===== src/rtl/uart_pkg.sv =====
// uart_pkg
// Shared definitions for the UART TX drain and the future RX stage.
// Contents:
//   DATA_W               - UART payload width (8)
//   DEFAULT_CLKS_PER_BIT - 100 MHz / 115200 baud
//   uart_state_t         - frame sequencer state encoding
//   even_parity()        - XOR reduction of one payload word
package uart_pkg;

  localparam int DATA_W               = 8;
  localparam int DEFAULT_CLKS_PER_BIT = 868;

  typedef enum logic [2:0] {
    IDLE   = 3'd0,
    FETCH  = 3'd1,
    START  = 3'd2,
    DATA   = 3'd3,
    PARITY = 3'd4,
    STOP   = 3'd5
  } uart_state_t;

  function automatic logic even_parity(input logic [DATA_W-1:0] d);
    return ^d;
  endfunction

endpackage


===== src/rtl/uart_baud_cnt.sv =====
// uart_baud_cnt
// Bit-period counter. Counts 0..CLKS_PER_BIT-1 and wraps, so every bit
// lasts exactly CLKS_PER_BIT cycles.
// Ports:
//   clk         in  system clock, rising edge
//   rst         in  asynchronous active-high reset
//   clear       in  forces the count to 0 on the next edge
//   bit_end     out high in the last cycle of a bit period
//   bit_pre_end out high in the second-to-last cycle of a bit period
module uart_baud_cnt #(
  parameter int CLKS_PER_BIT = 868
) (
  input  logic clk,
  input  logic rst,
  input  logic clear,
  output logic bit_end,
  output logic bit_pre_end
);

  localparam int CNT_W = $clog2(CLKS_PER_BIT);
  localparam logic [CNT_W-1:0] LAST     = CNT_W'(CLKS_PER_BIT - 1);
  localparam logic [CNT_W-1:0] PRE_LAST = CNT_W'(CLKS_PER_BIT - 2);

  logic [CNT_W-1:0] cnt;

  always_ff @(posedge clk or posedge rst) begin
    if (rst) begin
      cnt <= '0;
    end else if (clear || cnt == LAST) begin
      cnt <= '0;
    end else begin
      cnt <= cnt + 1'b1;
    end
  end

  assign bit_end     = (cnt == LAST);
  // Lets the sequencer register byte_done one cycle ahead so it lands
  // in the final cycle of the stop bit.
  assign bit_pre_end = (cnt == PRE_LAST);

endmodule


===== src/rtl/uart_tx_drain.sv =====
// uart_tx_drain
// Pops bytes from the byte FIFO (rd_en / empty / registered data_out) and
// serialises them on the TX pin, LSB first, 8N1 or 8N2.
// Optional build macro: PARITY_EN adds an even-parity bit (8E1 / 8E2).
// Ports:
//   clk         in   system clock, rising edge
//   rst         in   asynchronous active-high reset
//   enable      in   1 = fetch new bytes; 0 = finish current frame then idle
//   fifo_empty  in   FIFO empty flag
//   fifo_data   in   FIFO data_out, valid the cycle after fifo_rd_en
//   fifo_rd_en  out  single-cycle pop request
//   tx          out  serial line, idles high
//   busy        out  high from the pop cycle through the last stop-bit cycle
//   byte_done   out  one-cycle pulse in the last cycle of the final stop bit
module uart_tx_drain
  import uart_pkg::*;
#(
  parameter int CLKS_PER_BIT = DEFAULT_CLKS_PER_BIT,
  parameter int STOP_BITS    = 1
) (
  input  logic              clk,
  input  logic              rst,
  input  logic              enable,
  input  logic              fifo_empty,
  input  logic [DATA_W-1:0] fifo_data,
  output logic              fifo_rd_en,
  output logic              tx,
  output logic              busy,
  output logic              byte_done
);

  uart_state_t       state;
  logic [DATA_W-1:0] shift_reg;
  logic [2:0]        bit_idx;
  logic              stop_idx;
  logic              busy_q;
  logic              bit_end;
  logic              bit_pre_end;
  logic              cnt_clear;
  logic              last_stop;
`ifdef PARITY_EN
  logic              parity_bit;
`endif

  // Clearing during FETCH puts the counter at 0 in the first START cycle.
  assign cnt_clear = (state == FETCH);

  uart_baud_cnt #(
    .CLKS_PER_BIT(CLKS_PER_BIT)
  ) u_baud_cnt (
    .clk        (clk),
    .rst        (rst),
    .clear      (cnt_clear),
    .bit_end    (bit_end),
    .bit_pre_end(bit_pre_end)
  );

  // The pop is decided in IDLE from the live flags so the FIFO word is
  // ready in FETCH; gating with rst keeps the FIFO untouched during reset.
  assign fifo_rd_en = ~rst & (state == IDLE) & enable & ~fifo_empty;

  // busy_q covers FETCH..STOP; the pop cycle itself is covered by the
  // pop request so busy spans the whole transaction.
  assign busy = busy_q | fifo_rd_en;

  assign last_stop = (stop_idx == 1'(STOP_BITS - 1));

  // tx is always loaded one edge early so it changes exactly on bit
  // boundaries; shift_reg holds the bits still to be sent.
  always_ff @(posedge clk or posedge rst) begin
    if (rst) begin
      state      <= IDLE;
      tx         <= 1'b1;
      busy_q     <= 1'b0;
      byte_done  <= 1'b0;
      shift_reg  <= '0;
      bit_idx    <= '0;
      stop_idx   <= 1'b0;
`ifdef PARITY_EN
      parity_bit <= 1'b0;
`endif
    end else begin
      byte_done <= 1'b0;
      case (state)
        IDLE: begin
          tx <= 1'b1;
          if (fifo_rd_en) begin
            state  <= FETCH;
            busy_q <= 1'b1;
          end
        end

        FETCH: begin
          shift_reg  <= fifo_data;
`ifdef PARITY_EN
          parity_bit <= even_parity(fifo_data);
`endif
          tx         <= 1'b0;
          state      <= START;
        end

        START: begin
          if (bit_end) begin
            tx        <= shift_reg[0];
            shift_reg <= shift_reg >> 1;
            bit_idx   <= '0;
            state     <= DATA;
          end
        end

        DATA: begin
          if (bit_end) begin
            if (bit_idx == 3'd7) begin
              bit_idx <= '0;
`ifdef PARITY_EN
              tx      <= parity_bit;
              state   <= PARITY;
`else
              tx       <= 1'b1;
              stop_idx <= 1'b0;
              state    <= STOP;
`endif
            end else begin
              tx        <= shift_reg[0];
              shift_reg <= shift_reg >> 1;
              bit_idx   <= bit_idx + 1'b1;
            end
          end
        end

`ifdef PARITY_EN
        PARITY: begin
          if (bit_end) begin
            tx       <= 1'b1;
            stop_idx <= 1'b0;
            state    <= STOP;
          end
        end
`endif

        STOP: begin
          if (bit_pre_end && last_stop) begin
            byte_done <= 1'b1;
          end
          if (bit_end) begin
            if (last_stop) begin
              busy_q <= 1'b0;
              state  <= IDLE;
            end else begin
              stop_idx <= 1'b1;
            end
          end
        end

        default: begin
          tx     <= 1'b1;
          busy_q <= 1'b0;
          state  <= IDLE;
        end
      endcase
    end
  end

endmodule

===== config.mk =====
export PLATFORM = asap7
export DESIGN_NAME = uart_tx_drain
export DESIGN_NICKNAME = d
export VERILOG_FILES = /design/src/rtl/uart_pkg.sv /design/src/rtl/uart_baud_cnt.sv /design/src/rtl/uart_tx_drain.sv
export SDC_FILE = /design/constraint.sdc
export NUM_CORES = 1
export LEC_CHECK = 0
export BUFFER_PORTS_ARGS = -buffer_cell BUFx2_ASAP7_75t_R
export CAP_MARGIN = 0
export CORE_MARGIN = 1
export CORE_UTILIZATION = 40
export CORNER = BC
export CTS_CLUSTER_SIZE = 25
export DETAILED_ROUTE_END_ITERATION = 8
export GPL_TIMING_DRIVEN = 0
export SYNTH_ARGS = -nofsm -noshare
export SYNTH_HDL_FRONTEND = slang
export SYNTH_SLANG_ARGS = --single-unit

===== constraint.sdc =====
# times in ps, capacitances in fF
create_clock -name clk -period 190 [get_ports clk]
set_input_delay 19 -clock clk [delete_from_list [all_inputs] [get_ports clk]]
set_output_delay 19 -clock clk [all_outputs]
set_load 5 [all_outputs]

# ---- Word-level counts from Yosys, hierarchy flattened
# Index checks and enable logic that the tools add are counted.
dict set report totals {
  ff_bits 28
  latchBits 0
  ram_bits 0
  romBits 0
  in_bits 12
  out_inout_bits 4
  wordCells 77
  mem_count 0
}
dict set report op_classes {
  n_addsub 2
  multipliers 0
  n_div 0
  order_cmp 0
  n_eq_ne 14
  n_shift 0
  muxes 31
  bitwise 9
  n_reduce_logical 13
}
# op n
set ops {}
lappend ops {{two-way mux 3 bit} 9}
lappend ops {{two-way mux 8 bit} 3}
lappend ops {{case mux 8 bit (3 select lines)} 1}
lappend ops {{== test 10 bit (second input constant)} 2}
lappend ops {{case mux 3 bit (5 select lines)} 1}
lappend ops {{!= test 2 bit (second input constant)} 7}
lappend ops {{two-way mux 1 bit} 12}
lappend ops {{AND reduction 4 bit} 3}
lappend ops {{adder 10 x 1 -> 10 bit (second input constant)} 1}
lappend ops {{two-way mux 10 bit} 1}
lappend ops {{== test 3 x 2 -> 1 bit (second input constant)} 2}
lappend ops {{== test 3 bit (second input constant)} 2}
lappend ops {{case mux 3 bit (2 select lines)} 1}
lappend ops {{AND reduction 3 bit} 2}
lappend ops {{AND reduction 6 bit} 1}
lappend ops {{inverter 1 bit} 5}
lappend ops {{case mux 1 bit (4 select lines)} 1}
lappend ops {{nonzero test 2 bit} 2}
lappend ops {{adder 3 x 1 -> 3 bit (second input constant)} 1}
lappend ops {{AND 1 bit} 3}
lappend ops {{== test 3 x 1 -> 1 bit (second input constant)} 1}
lappend ops {{logical NOT 3 bit} 1}
lappend ops {{case mux 1 bit (3 select lines)} 1}
lappend ops {{nonzero test 3 bit} 1}
lappend ops {{5 further kinds} 5}

# ---- Longest topological paths before layout
# Gate-level depths: netlist of run 1.
dict set report depth {
  depth_word 6
  ltp_mapped 8
  depth_no_buf 5
}

# ---- Cells and area by module
# From an unflattened synthesis of run 1, not the netlist that was laid out.
dict set report unflattened {
  hier_cells 144
  hier_area_um2 21.068
}
# mod n_inst cells_each area_each_um2 seq_area_each_um2
set modules_own_cells {}
lappend modules_own_cells {uart_tx_drain 1 94 13.530 6.444}
lappend modules_own_cells {uart_baud_cnt 1 50 7.538 3.791}

# ---- Worst setup path after synthesis of run 1
# No wires, ideal clock.
dict set report synth_timing {
  path_kind {register to register}
  startpoint {register u_baud_cnt.cnt[5]}
  endpoint {register shift_reg[4]}
  setup_time_ps 14.6
  arrival_ps 195.4
  required_ps 175.4
  setup_slack_ps -20.1
  path_stages_with_launch 9
  path_buffers 3
  period_less_slack_ps 210.1
  path_cell_list {DFFASRHQNx1 > OR4x1 > OR5x1 > BUFx3 > AO21x1 > BUFx6f > BUFx12f > NAND2x1 > OA21x2}
}
dict set report synth_via {
  elab_chain_len 3
  elab_cells_between_ends 4
  classes_between {eq/ne (3); reduce/logical (1)}
}
# item line
set synth_rtl {}
lappend synth_rtl {{start, declared} uart_baud_cnt.sv:24} ;# logic [CNT_W-1:0] cnt;
lappend synth_rtl {{start signal, assigned} uart_baud_cnt.sv:32} ;# cnt <= cnt + 1'b1;
lappend synth_rtl {{== test 10 bit (*)} uart_baud_cnt.sv:36} ;# assign bit_end = (cnt == LAST);
lappend synth_rtl {{!= test 2 bit (no line)} -}
lappend synth_rtl {{AND reduction 4 bit (no line) (*)} -}
lappend synth_rtl {{end signal, assigned} uart_tx_drain.sv:94} ;# shift_reg <= fifo_data;
lappend synth_rtl {{end signal, assigned} uart_tx_drain.sv:105} ;# shift_reg <= shift_reg >> 1;
lappend synth_rtl {{end signal, assigned} uart_tx_drain.sv:125} ;# shift_reg <= shift_reg >> 1;
lappend synth_rtl {{end, declared} uart_tx_drain.sv:33} ;# logic [DATA_W-1:0] shift_reg;
# Every way passes the cells marked *; elsewhere a longest branch is shown, timed or not.
# A chain may end at the register's enable or synchronous reset.

# ---- Final worst setup path of run 1
dict set report layout_timing {
  startpoint {register u_baud_cnt.cnt[9]}
  endpoint {register shift_reg[4]}
}
# Same word-level chain as after synthesis.

==> results by stage, run 1 <==
Outcome:
- The run finished, with violations left.
- The checks that failed: setup timing.

Setup path:
- The element type at the critical path start is a flip-flop.
- The worst path required time is 216 ps.
- In this run the worst path has a maximum fanout of 7.
- The signal on the critical path passes through OR4x1, OR5x1, BUFx3, AO21x1, BUFx6f, BUFx12f, NAND2x1, OA21x2.
- The arrival time at the worst endpoint is 237 ps.
- The critical path capture point type is a flip-flop.
- The critical-path cell with the highest stage delay is DFFASRHQNx1.
- The critical path is of the reg2reg type.
- On the worst path, the slowest cell contributes a delay of 53 ps.

Die:
- Row generation in the floorplan step produced 27 rows.
- The area of the die is 88.28 um^2.
- The placeable core area is 53.54 um^2.
- For this design the top-level I/O count stands at 16.
- In this run the vertical extent of the chip is 9.396 um.
- Measured along the x axis, the die boundary spans roughly 9.4 um.
- The effective utilization at floorplan is around 41%.

Timing:
- The minimum clock period is about 210 ps.
- For the pin with the worst max-slew slack, the measured transition is 91.66 ps.
- The hold violation count in the final report was 0.
- The max-slew violation count is 0.
- Across the routed clock network, the largest skew measured is 3.764 ps.
- Derived from the worst setup path, the maximum achievable clock frequency is ~4.7 GHz.
- Of the available clock period, the critical path in the final layout requires 111.1%.
- Setup repair after global routing could not meet its margin everywhere.
- The tightest slew margin relative to the limit is 71.36%.
- The final-report setup violation count is 12.
- In the post-route analysis, the smallest setup slack over all paths is -21.00 ps.
- The worst hold margin is 4.687 ps.

Placement:
- The final weighted congestion in routability-driven placement is around 0.54.
- Buffers placed on the I/O ports in this run total 15.
- The setup slack at placement is -29.24 ps.
- The detailed placer's ending HPWL is 267.2 um.

Clock network:
- The number of sinks handled by clock tree synthesis is 27.
- The clock passes through at most 2 buffers.
- The clock tree root buffer cell is BUFx2.
- The number of buffers created by CTS is 3.
- At the later pin of the worst-skew pair, clock insertion delay measures 38 ps.
- The TritonCTS clock tree is built.
- After clock tree synthesis, the clock-pin slew on the worst setup and hold paths is 33 ps.
- The number of levels in the clock H-tree is 1.

Power:
- The static leakage is 17.27 nW.
- The worst supply voltage drop on vdd is 2.661 mV.
- Power spread over the standard cell area amounts to slightly above 9000 nW/um^2.

Synthesis:
- By instance count, the leading cell after synthesis is DFFASRHQNx1.
- After synthesis, the cell types taking the most area are DFFASRHQNx1 (47%), NAND2x1 (6.4%), AO21x1 (5.6%).
- Synthesis produced 154 cells.
- The synthesized design contains 27 register bits.
- The async set or reset register ratio after synthesis is 100.0%.
- For this run, the number of Yosys warnings is 1.
- After synthesis, flip-flops and latches occupy 46.77% of the total area.
- The fraction of post-synthesis cell area in the top cell type by area is 46.77%.
- The count of different cell masters after synthesis is 28.
- The biggest area contributor in the post-synthesis netlist is DFFASRHQNx1.
- In this run the cell area of the synthesized design comes to about 22 um^2.
- The commonest cells after synthesis are DFFASRHQNx1 (27), INVx1 (17), NAND2x1 (16).
- The most used flip-flop cell after synthesis is DFFASRHQNx1.
- After synthesis, the mean cell area works out to 0.1421 um^2.

Cells and area:
- The number of antenna diodes in the final layout is 0.
- Compared with the post-synthesis result, the final layout area differs by 29.91%.
- For this run, the post-layout net count is 235.
- Cells with a size suffix above 1 make up 37.39% of the layout.
- The number of flip-flops under the largest register name is 10.

Detailed routing:
- The detailed-route wire length is between 300 and 400 um.
- After the first detailed-routing iteration, the DRC count stood at 30.
- After detailed routing, the number of vias per cell comes to 5.529.
- In the routed design, unresolved DRC markers number 0.
- The total number of vias is about 1500.
- The first detailed-routing pass ran for 3 iterations.
- The number of antenna-violating nets in the routed design is 0.
- Dividing the detail-routed wire length by the instance count gives ~1.4 um.

GRT:
- The overflow left after global routing is 0.
- The number of global-route vias before repair was about 1600.
- Entering global routing, the biggest net connects 29 pins.
- The first global-routing pass estimated between 600 and 700 um of wire.
- Global routing used 5.814% of the available tracks.

Worst hold path:
- The path class of the tightest hold or removal check is in2reg.

Job:
- The number of violations of the max-capacitance limit is 0.
==> worst paths after layout <==
kind	from	endpoint	slack, ps	cells past startpoint
worst max-delay path	u_baud_cnt.cnt[9]	shift_reg[4]	-21	8
worst min-delay path	fifo_data[7]	shift_reg[7]	5	3
worst max register to register	u_baud_cnt.cnt[9]	shift_reg[4]	-21	8
worst min register to register	bit_idx[1]	bit_idx[1]	45	1
max in group asynchronous	rst	tx	138	3
min in group asynchronous	rst	busy_q	9	3
==> layer usage <==
layer / track usage, % / up-vias / wire [um]
M7: 0 / - / 0
M6: 0 / 0 / 0
M5: 1.558 / 0 / 7
M4: 1.258 / 7 / 25
M3: 12.26 / 47 / 211
M2: 13.03 / 845 / 150
M1: - / 627 / -
==> worst max-delay path: cells and delay by family (launching register included) <==
family | cells | cell delay [ps]
DFF | 1 | 53
AOI/OAI and AO/OA | 2 | 34
and+or+nand+nor | 3 | 62
buffers and inverters | 3 | 48
==> through the flow <==
stage          TNS [ps]  area, um^2  util (%)  cells  power [mW]
6_report         -180.3       28.43     53.10    276      0.2655
5_1_grt          -242.7       28.43     53.10    276      0.2736
4_1_cts          -202.7       28.15     52.59    273      0.2660
3_5_place_dp     -281.3       25.75     48.09    249      0.1754
3_3_place_gp     -268.1       25.75     48.09    249      0.1751
2_1_floorplan    -127.0       23.08         -    180      0.1682
==> repair_timing <==
item	4_1_cts	5_1_grt
setup buffers	19	3
hold buffers	2	0
setup endpoints to repair	18	19
gates resized for setup	11	1
pin swaps	12	1
endpoints found under the hold margin	26	0
==> area by class of cell <==
| cell class | instances | area (um^2) |
|---|---|---|
| Buffer | 8 | 0.9914 |
| Clock buffer | 4 | 0.2916 |
| Fill cell | 295 | 25.11 |
| Inverter | 17 | 0.7582 |
| Multi-Input combinational cell | 100 | 10.13 |
| Sequential cell | 27 | 10.24 |
| Tap cell | 54 | 1.575 |
| Tie cell | 27 | 1.181 |
| Timing Repair Buffer | 39 | 3.266 |
==> layout by cell type, fill, tap and decap left out, drive strengths merged, types with 4 or more instances in the layout <==
cell type / instances
BUF: 51
DFFASRHQN: 27
TIEHI: 27
INV: 17
NAND2: 16
AO21: 14
OA21: 9
AND2: 8
AND3: 8
NOR2: 6
OAI21: 6
OR3: 6
OR2: 5
OR4: 4
OR5: 4
==> power by group <==
group          switching (mW)  internal, mW  total [mW]
combinational          0.0157        0.0126      0.0283
sequential            0.00269         0.141       0.144
clock                  0.0646        0.0284      0.0930
==> cells by family after synthesis <==
logic type	Yosys count	share of synthesized area [%]
XOR/XNOR	4	2.931
other	1	0.1999
buffers and inverters	26	7.928
flip-flops	27	46.77
AO/OA/AOI/OAI	34	15.79
AND/OR/NAND/NOR	62	26.38
Note: power is estimated with default switching activity, not from simulation.
==> run 2: changes to the inputs <==
--- a/config.mk
+++ b/config.mk
@@ -7,7 +7,7 @@
 export LEC_CHECK = 0
 export BUFFER_PORTS_ARGS = -buffer_cell BUFx2_ASAP7_75t_R
 export CAP_MARGIN = 0
-export CORE_MARGIN = 1
+export CORE_MARGIN = 1.5
 export CORE_UTILIZATION = 40
 export CORNER = BC
 export CTS_CLUSTER_SIZE = 25
==> results by stage, run 2 (synthesis gave the netlist of run 1 again) <==
Cells and area:
- The sequential cell area in the final layout is slightly above 10 um^2.
- In the final layout, the multi-input gates occupy 10.29 um^2.
- The net count of the finished layout is 237.
- The number of flip-flops under the largest register name is 10.
- Excluding fillers, the count of instances in the completed layout stands at around 280.
- In the final layout, the share of cells above drive strength 1 is 38.84%.
- The filler cells instantiated in the layout total 284.
- Leaving out fill and tap cells, the most frequent cells in the layout are DFFASRHQNx1 (27), TIEHIx1 (27), BUFx3 (24), BUFx2 (22), INVx1 (16).
- The count of inserted antenna diode cells is 0.
- The total non-filler cell area in the finished layout is roughly 29 um^2.
- Relative to the synthesized area, the layout overhead comes to 31.71%.

Detailed routing:
- The detailed-route wire length per cell is 1.536 um.
- For this run, the detailed router's first-pass iteration total came to 2.
- The number of antenna-violating nets in the routed design is 0.
- After detailed routing, the total wire length is roughly 420 um.
- The detailed router finished its first iteration with 31 violations.
- The detailed router put a total of between 150 and 200 um of wire on M2.
- The routed design uses 222 um of M3 wire.
- The total number of vias is approximately 1600.
- For this run, design rule violations remaining after detail routing come to 0.
- The routed wire length on M4 is between 20 and 25 um.
- After detailed routing, the number of vias per cell comes to 5.967.

Timing:
- At the pin with the least slew margin, the transition time is 93.28 ps.
- The worst hold margin is 3.621 ps.
- The top achievable clock speed is approximately 4.7 GHz.
- Headroom to the max-slew limit came out at between 70% and 80%.
- Setup repair after global routing could not meet its margin everywhere.
- The hold violation count in the final report is 0.
- The max-slew violation count is 0.
- Setup slack on the critical path of the routed design comes to -23.89 ps.
- The part of the cycle the worst path needs is 112.6%.
- Setup violations remaining at the end of the flow were counted as 17.
- On the final layout, the worst clock skew is approximately 4.1 ps.
- The routed design could run at a clock period as short as about 210 ps.

Die:
- From left edge to right edge, the die measures 10.40 um.
- Once the floorplan was initialized, standard cells occupied 42.45% of the core.
- Row generation in the floorplan step produced 26 rows.
- From bottom edge to top edge, the die measures about 10 um.
- The core region is 51.55 um^2.
- For this design the top-level I/O count stands at 16.
- The area of the die is 108.1 um^2.

Worst hold path:
- The hold path startpoint is fifo_data[7].
- The worst hold path was traced through 3 stages.
- The min-delay analysis places its worst path in the category in2reg.
- For hold timing, the worst endpoint is shift_reg[7].

Setup path:
- The critical path capture point type is a flip-flop.
- Data on the critical path arrives at its endpoint at 242 ps.
- The worst reg2reg path startpoint is u_baud_cnt.cnt[2].
- The critical path is of the reg2reg type.
- The endpoint identified for the worst register-to-register timing path is shift_reg[5].
- The worst setup path is launched from a flip-flop.
- The register-to-register setup slack is -24 ps.
- Along the worst path, the maximum fanout reaches 8.
- Measured in cells, the most critical reg-to-reg path has a length of 9.
- The worst path required time is 218 ps.

Clock network:
- After clock tree synthesis, the clock-pin slew on the worst setup and hold paths is 34 ps.
- The number of buffers created by CTS is 3.
- The clock passes through at most 2 buffers.
- The later pin in the worst-skew pair is clocked with a latency of 39 ps.
- TritonCTS built the clock tree.
- The number of levels in the clock H-tree is 1.
- The number of sinks handled by clock tree synthesis is 27.
- The root buffer cell chosen for the clock tree is BUFx2.

Placement:
- During placement, the flow inserted port buffers numbering 15.
- The wire-length estimate of the detail-placed layout is approximately 280 um.
- The final weighted congestion in routability-driven placement is 0.4963.
- After detailed placement, the design holds a cell count of 247.
- The placed standard-cell area is 25.69 um^2.

Power:
- VDD sags by at most around 2.6 mV.
- The analysis attributes to cell leakage a power of 17.97 nW.
- The total power density per cell area is 9278 nW/um^2.

GRT:
- The first global-routing pass estimated 697 um of wire.
- The number of global-route vias before repair was 1548.
- The total routing resource utilization after global routing is 4.778%.
- After global routing the overflow that remains totals 0.
- The maximum number of pins on one net before global-route repair is 29.

Outcome:
- The flow ran to the end, but the final reports show violations.
- The final reports fail on setup timing.

Job:
- Max-cap violations in this run came to 0.
[run 2: power breakdown]
part	internal [mW]	switching (mW)	total, mW	leakage, nW
Sequential	0.141	0.00312	0.144	2.94
Combinational	0.0132	0.0159	0.0291	14.9
Clock	0.0284	0.0654	0.0939	0.174
[run 2: layout make-up]
class                   instances  share of cell area, %
multi-input cells             100                  35.71
flip-flops and latches         27                  35.51
repair buffers                 41                  12.24
well taps                      52                  5.260
tie cells                      27                  4.097
plain buffers                   8                  3.541
inverters                      17                  2.630
clock buffers                   4                  1.012
[run 2: through the flow]
step	worst slack, ps	power (mW)	util [%]	setup TNS [ps]
global placement	-28.85	0.1752	49.83	-260.9
finish	-23.89	0.2674	55.91	-248.5
CTS	-21.85	0.2685	54.78	-199.1
global route	-30.04	0.2757	55.91	-356.2
detailed placement	-29.58	0.1754	49.83	-269.5
floorplan	-19.22	0.1682	-	-127.0
[run 2: worst max-delay path by stage]
| stage | from | end | cells past startpoint |
|---|---|---|---|
| 2_1_floorplan | u_baud_cnt.cnt[8] | shift_reg[4] | 8 |
| 6_report | u_baud_cnt.cnt[2] | shift_reg[5] | 9 |
| 4_1_cts | u_baud_cnt.cnt[2] | shift_reg[5] | 9 |
| 3_3_place_gp | u_baud_cnt.cnt[5] | shift_reg[5] | 8 |
| 5_1_grt | u_baud_cnt.cnt[2] | shift_reg[4] | 9 |
| 3_5_place_dp | u_baud_cnt.cnt[8] | shift_reg[5] | 8 |
[run 2: per-layer routing]
layer / GRT usage (%) / share of wire, %
M3: 10.22 / 52
M6: 0 / 0
M2: 9.967 / 41
M7: 0 / 0
M5: 1.481 / 2.1
M4: 1.359 / 5.0
[run 2: critical path, cell delays in order, from the launching register on]
cell and delay [ps]:
DFFASRHQNx1 55, BUFx3 18, NAND2x1 6, OR5x1 32, BUFx3 18, AO21x1 17, BUFx6f 16, BUFx12f 15
NAND2x2 7, OA21x2 16
[run 2: timing repair]
| item | in CTS | in global routing |
|---|---|---|
| endpoints found under the hold margin | 27 | 0 |
| pin swaps | 8 | 9 |
| hold buffers | 2 | 0 |
| setup endpoints to repair | 19 | 18 |
| setup buffers | 18 | 7 |
| resized for setup | 13 | 1 |
==> run 3: changes to the inputs <==
--- a/config.mk
+++ b/config.mk
@@ -5,14 +5,17 @@
 export SDC_FILE = /design/constraint.sdc
 export NUM_CORES = 1
 export LEC_CHECK = 0
+export ABC_AREA = 1
 export BUFFER_PORTS_ARGS = -buffer_cell BUFx2_ASAP7_75t_R
 export CAP_MARGIN = 0
 export CORE_MARGIN = 1.5
-export CORE_UTILIZATION = 40
+export CORE_UTILIZATION = 53
 export CORNER = BC
 export CTS_CLUSTER_SIZE = 25
 export DETAILED_ROUTE_END_ITERATION = 8
 export GPL_TIMING_DRIVEN = 0
+export PLACE_DENSITY = 0.77
 export SYNTH_ARGS = -nofsm -noshare
 export SYNTH_HDL_FRONTEND = slang
 export SYNTH_SLANG_ARGS = --single-unit
+export TNS_END_PERCENT = 50
==> results by stage, run 3 <==
Die:
- The die is just under 10 um wide.
- The floorplan step defined a die boundary enclosing 94.61 um^2.
- The top-level port count is 16.
- From bottom edge to top edge, the die measures 9.727 um.
- The effective utilization at floorplan is 55.28%.
- The number of placement rows is 24.
- After floorplanning, the core was sized to cover ~43 um^2.

Clock network:
- Clock tree synthesis found a total of 27 sinks.
- The cell sitting at the root of the clock tree is a BUFx2.
- TritonCTS built the clock tree.
- The CTS clock-pin slew for the worst setup and hold paths is ~33 ps.
- Counting the buffers created by CTS gives 3.
- The longest clock path from root to sink contains 2 buffers.
- Clock latency on the worst-skew pair, taken at its later pin, is 38 ps.
- The number of levels in the clock H-tree is 1.

Synthesis:
- The most used flip-flop cell after synthesis is DFFASRHQNx1.
- After technology mapping, the gate count stands at 170.
- The count of different cell masters after synthesis is 28.
- By count the netlist is led by DFFASRHQNx1 (27), NOR2x1 (22), INVx1 (20).
- Counting flops and latches in the post-synthesis netlist gives 27.
- A synthesized cell averages between 0.1 and 0.15 um^2.
- The total of warnings raised by yosys is 1.
- By area the synthesized netlist is led by DFFASRHQNx1 (43%), OAI21x1 (8.8%), NOR2x1 (8.0%).
- The post-synthesis cell area is 23.98 um^2.
- The most common cell in the synthesized netlist is DFFASRHQNx1.
- DFFASRHQNx1 takes more of the synthesized area than any other cell.
- The async set or reset register ratio after synthesis is 100.0%.
- Of the synthesized area, sequential elements account for a little over two fifths.
- The fraction of post-synthesis cell area in the top cell type by area is a little over two fifths.

Timing:
- Headroom to the max-slew limit came out at 72.79%.
- The hold violation count in the final report is 0.
- The top achievable clock speed is 5.340 GHz.
- The max-slew violation count was 0.
- Setup repair after global routing could not meet its margin everywhere.
- The final-report setup violation count is 0.
- On the final layout, the worst hold slack is 3.479 ps.
- In the finished design, the share of the clock period the worst path needs comes to 98.57%.
- Clock skew on the completed layout was measured at 3.571 ps.
- For the pin with the worst max-slew slack, the measured transition is 87.07 ps.
- The final worst setup slack is 2.725 ps.
- Counting I/O delays and the setup requirement, the final critical path takes 187.3 ps.

Cells and area:
- The net total in the final layout is 244.
- The repair_antennas step left the layout with diodes totalling 0.
- The library cells used most frequently in the layout, excluding fill and tap cells, are DFFASRHQNx1 (27), TIEHIx1 (27), NOR2x1 (22), BUFx2 (20).
- The layout cell share with drive strength beyond 1 is 27.27%.
- The register with the most flip-flops in the layout has 10 of them.
- The post-route core utilization is about two thirds.
- The area growth from synthesis to layout is 23.34%.

GRT:
- The overflow left after global routing is 0.
- Entering global routing, the biggest net connects 29 pins.
- The global-route wire length before repair is 664 um.
- The number of global-route vias before repair was ~1500.
- The total routing resource utilization after global routing is between 5 and 6%.

Setup path:
- The critical path capture point type is a flip-flop.
- The register-to-register setup slack is 3 ps.
- The critical-path cell with the highest stage delay is DFFASRHQNx1.
- The element type at the critical path start is a flip-flop.
- Measured in cells, the most critical reg-to-reg path has a length of 8.
- In this design, the stage delay of the slowest critical-path cell is roughly 52 ps.
- The worst reg2reg path startpoint is state[1].
- The arrival time at the worst endpoint is 212 ps.
- The family of cells with the greatest summed delay on the critical path is simple AND/OR/NAND/NOR gates.
- The largest fanout on the critical path is 10.
- At the worst endpoint, the required time is about 210 ps.
- Traced cell by cell, the critical path runs through BUFx6f, AND2x2, NOR2x1, OA21x2, AND2x4, BUFx12f, NAND2x2, OAI21x1.
- The endpoint identified for the worst register-to-register timing path is shift_reg[4].
- The worst setup path is of the reg2reg kind.
- The total buffers and inverters traversed by the critical path is 2.

Placement:
- The detailed placer's ending HPWL is 295.4 um.
- The number of input and output port buffers inserted is 15.
- At the end of routability-driven placement, the weighted congestion stood at roughly 0.52.
- OpenSTA, run right after detailed placement, puts the worst setup slack at -26.68 ps.

Worst hold path:
- The number of instances on the worst hold path is 4.
- The sink of the worst hold path is shift_reg[7].
- The class of the most critical hold timing path is in2reg.
- The startpoint identified for the worst hold timing path is fifo_data[7].

Detailed routing:
- The total DRC errors in the routed layout is 0.
- The number of antenna-violating nets in the routed design is 0.
- Across all layers, the routed design uses between 1500 and 2000 vias.
- The pre-antenna-repair detailed-routing pass consisted of 2 iterations.
- The initial detailed-routing violation count is 39.
- The post-detailed-route via-to-cell ratio is 5.867.
- After detailed routing, the average wire length per cell comes to 1.409 um.
- The routed design has slightly below 400 um of wire.

Power:
- The total power density per cell area is 31260 nW/um^2.
- The analysis attributes to cell leakage a power of 15.84 nW.
- The total power is 0.9249 mW.
- Across the VDD grid, the largest voltage drop is 6.662 mV.

Job:
- The tool flagged a number of max-cap violations equal to 0.

Outcome:
- The run finished with clean final reports.
run 3: timing repair:
action / CTS / global route
resized for setup: 1 / 2
hold buffers: 2 / 0
pin swaps: 2 / 4
setup buffers: 4 / 10
endpoints found under the hold margin: 27 / 0
setup endpoints to repair: 18 / 17
run 3: per-layer routing:
layer / GRT usage, % / vias up / wire length (um)
M1: - / 643 / -
M2: 11.34 / 901 / 147
M3: 10.73 / 83 / 202
M4: 1.257 / 10 / 33
M5: 1.562 / 0 / 9
M6: 0 / 0 / 0
M7: 0 / - / 0
run 3: cell families after synthesis:
logic type | Yosys count | share of synthesized area [%]
and+or+nand+nor | 67 | 28.63
AOI/OAI and AO/OA | 47 | 20.85
DFF | 27 | 42.67
buffers and inverters | 27 | 6.991
xor gates and xnor gates | 1 | 0.6687
other | 1 | 0.1824
run 3: worst max-delay path by stage:
stage / from / endpoint / slack [ps] / depth (start not counted)
finish: state[1] / shift_reg[4] / 3 / 8
global route: state[1] / fifo_rd_en / -2 / 4
CTS: u_baud_cnt.cnt[0] / u_baud_cnt.cnt[8] / -0.7 / 7
detailed placement: rst / state[0] / -27 / 7
global placement: rst / state[0] / -23 / 7
floorplan: state[1] / shift_reg[4] / 5 / 7
run 3: metrics by stage:
stage | cells | setup TNS (ps) | instance area (um^2)
floorplan | 196 | 0 | 25.12
global placement | 259 | -105.5 | 27.61
detailed placement | 259 | -131.9 | 27.61
CTS | 269 | -0.6841 | 28.64
global route | 279 | -5.436 | 29.58
finish | 279 | 0 | 29.58
run 3: tightest hold or removal path, cell delays in order:
cell	delay [ps]
BUFx2	10
BUFx2	13
NAND2x1	9
OAI22x1	6
run 3: cell type report:
| cell class | instances | area [um^2] |
|---|---|---|
| Tap cell | 48 | 1.400 |
| Inverter | 23 | 1.123 |
| Timing Repair Buffer | 31 | 2.522 |
| Multi-Input combinational cell | 115 | 12.09 |
| Clock buffer | 4 | 0.4520 |
| Tie cell | 27 | 1.181 |
| Sequential cell | 27 | 10.24 |
| Buffer | 4 | 0.5832 |
| Fill cell | 226 | 13.81 |
run 3: report_power, final:
part	internal [mW]	leakage, nW	switching, mW
registers	0.302	3.04	0.0754
clock network	0.0576	0.359	0.0646
logic	0.197	12.4	0.229
total	0.556	15.8	0.369
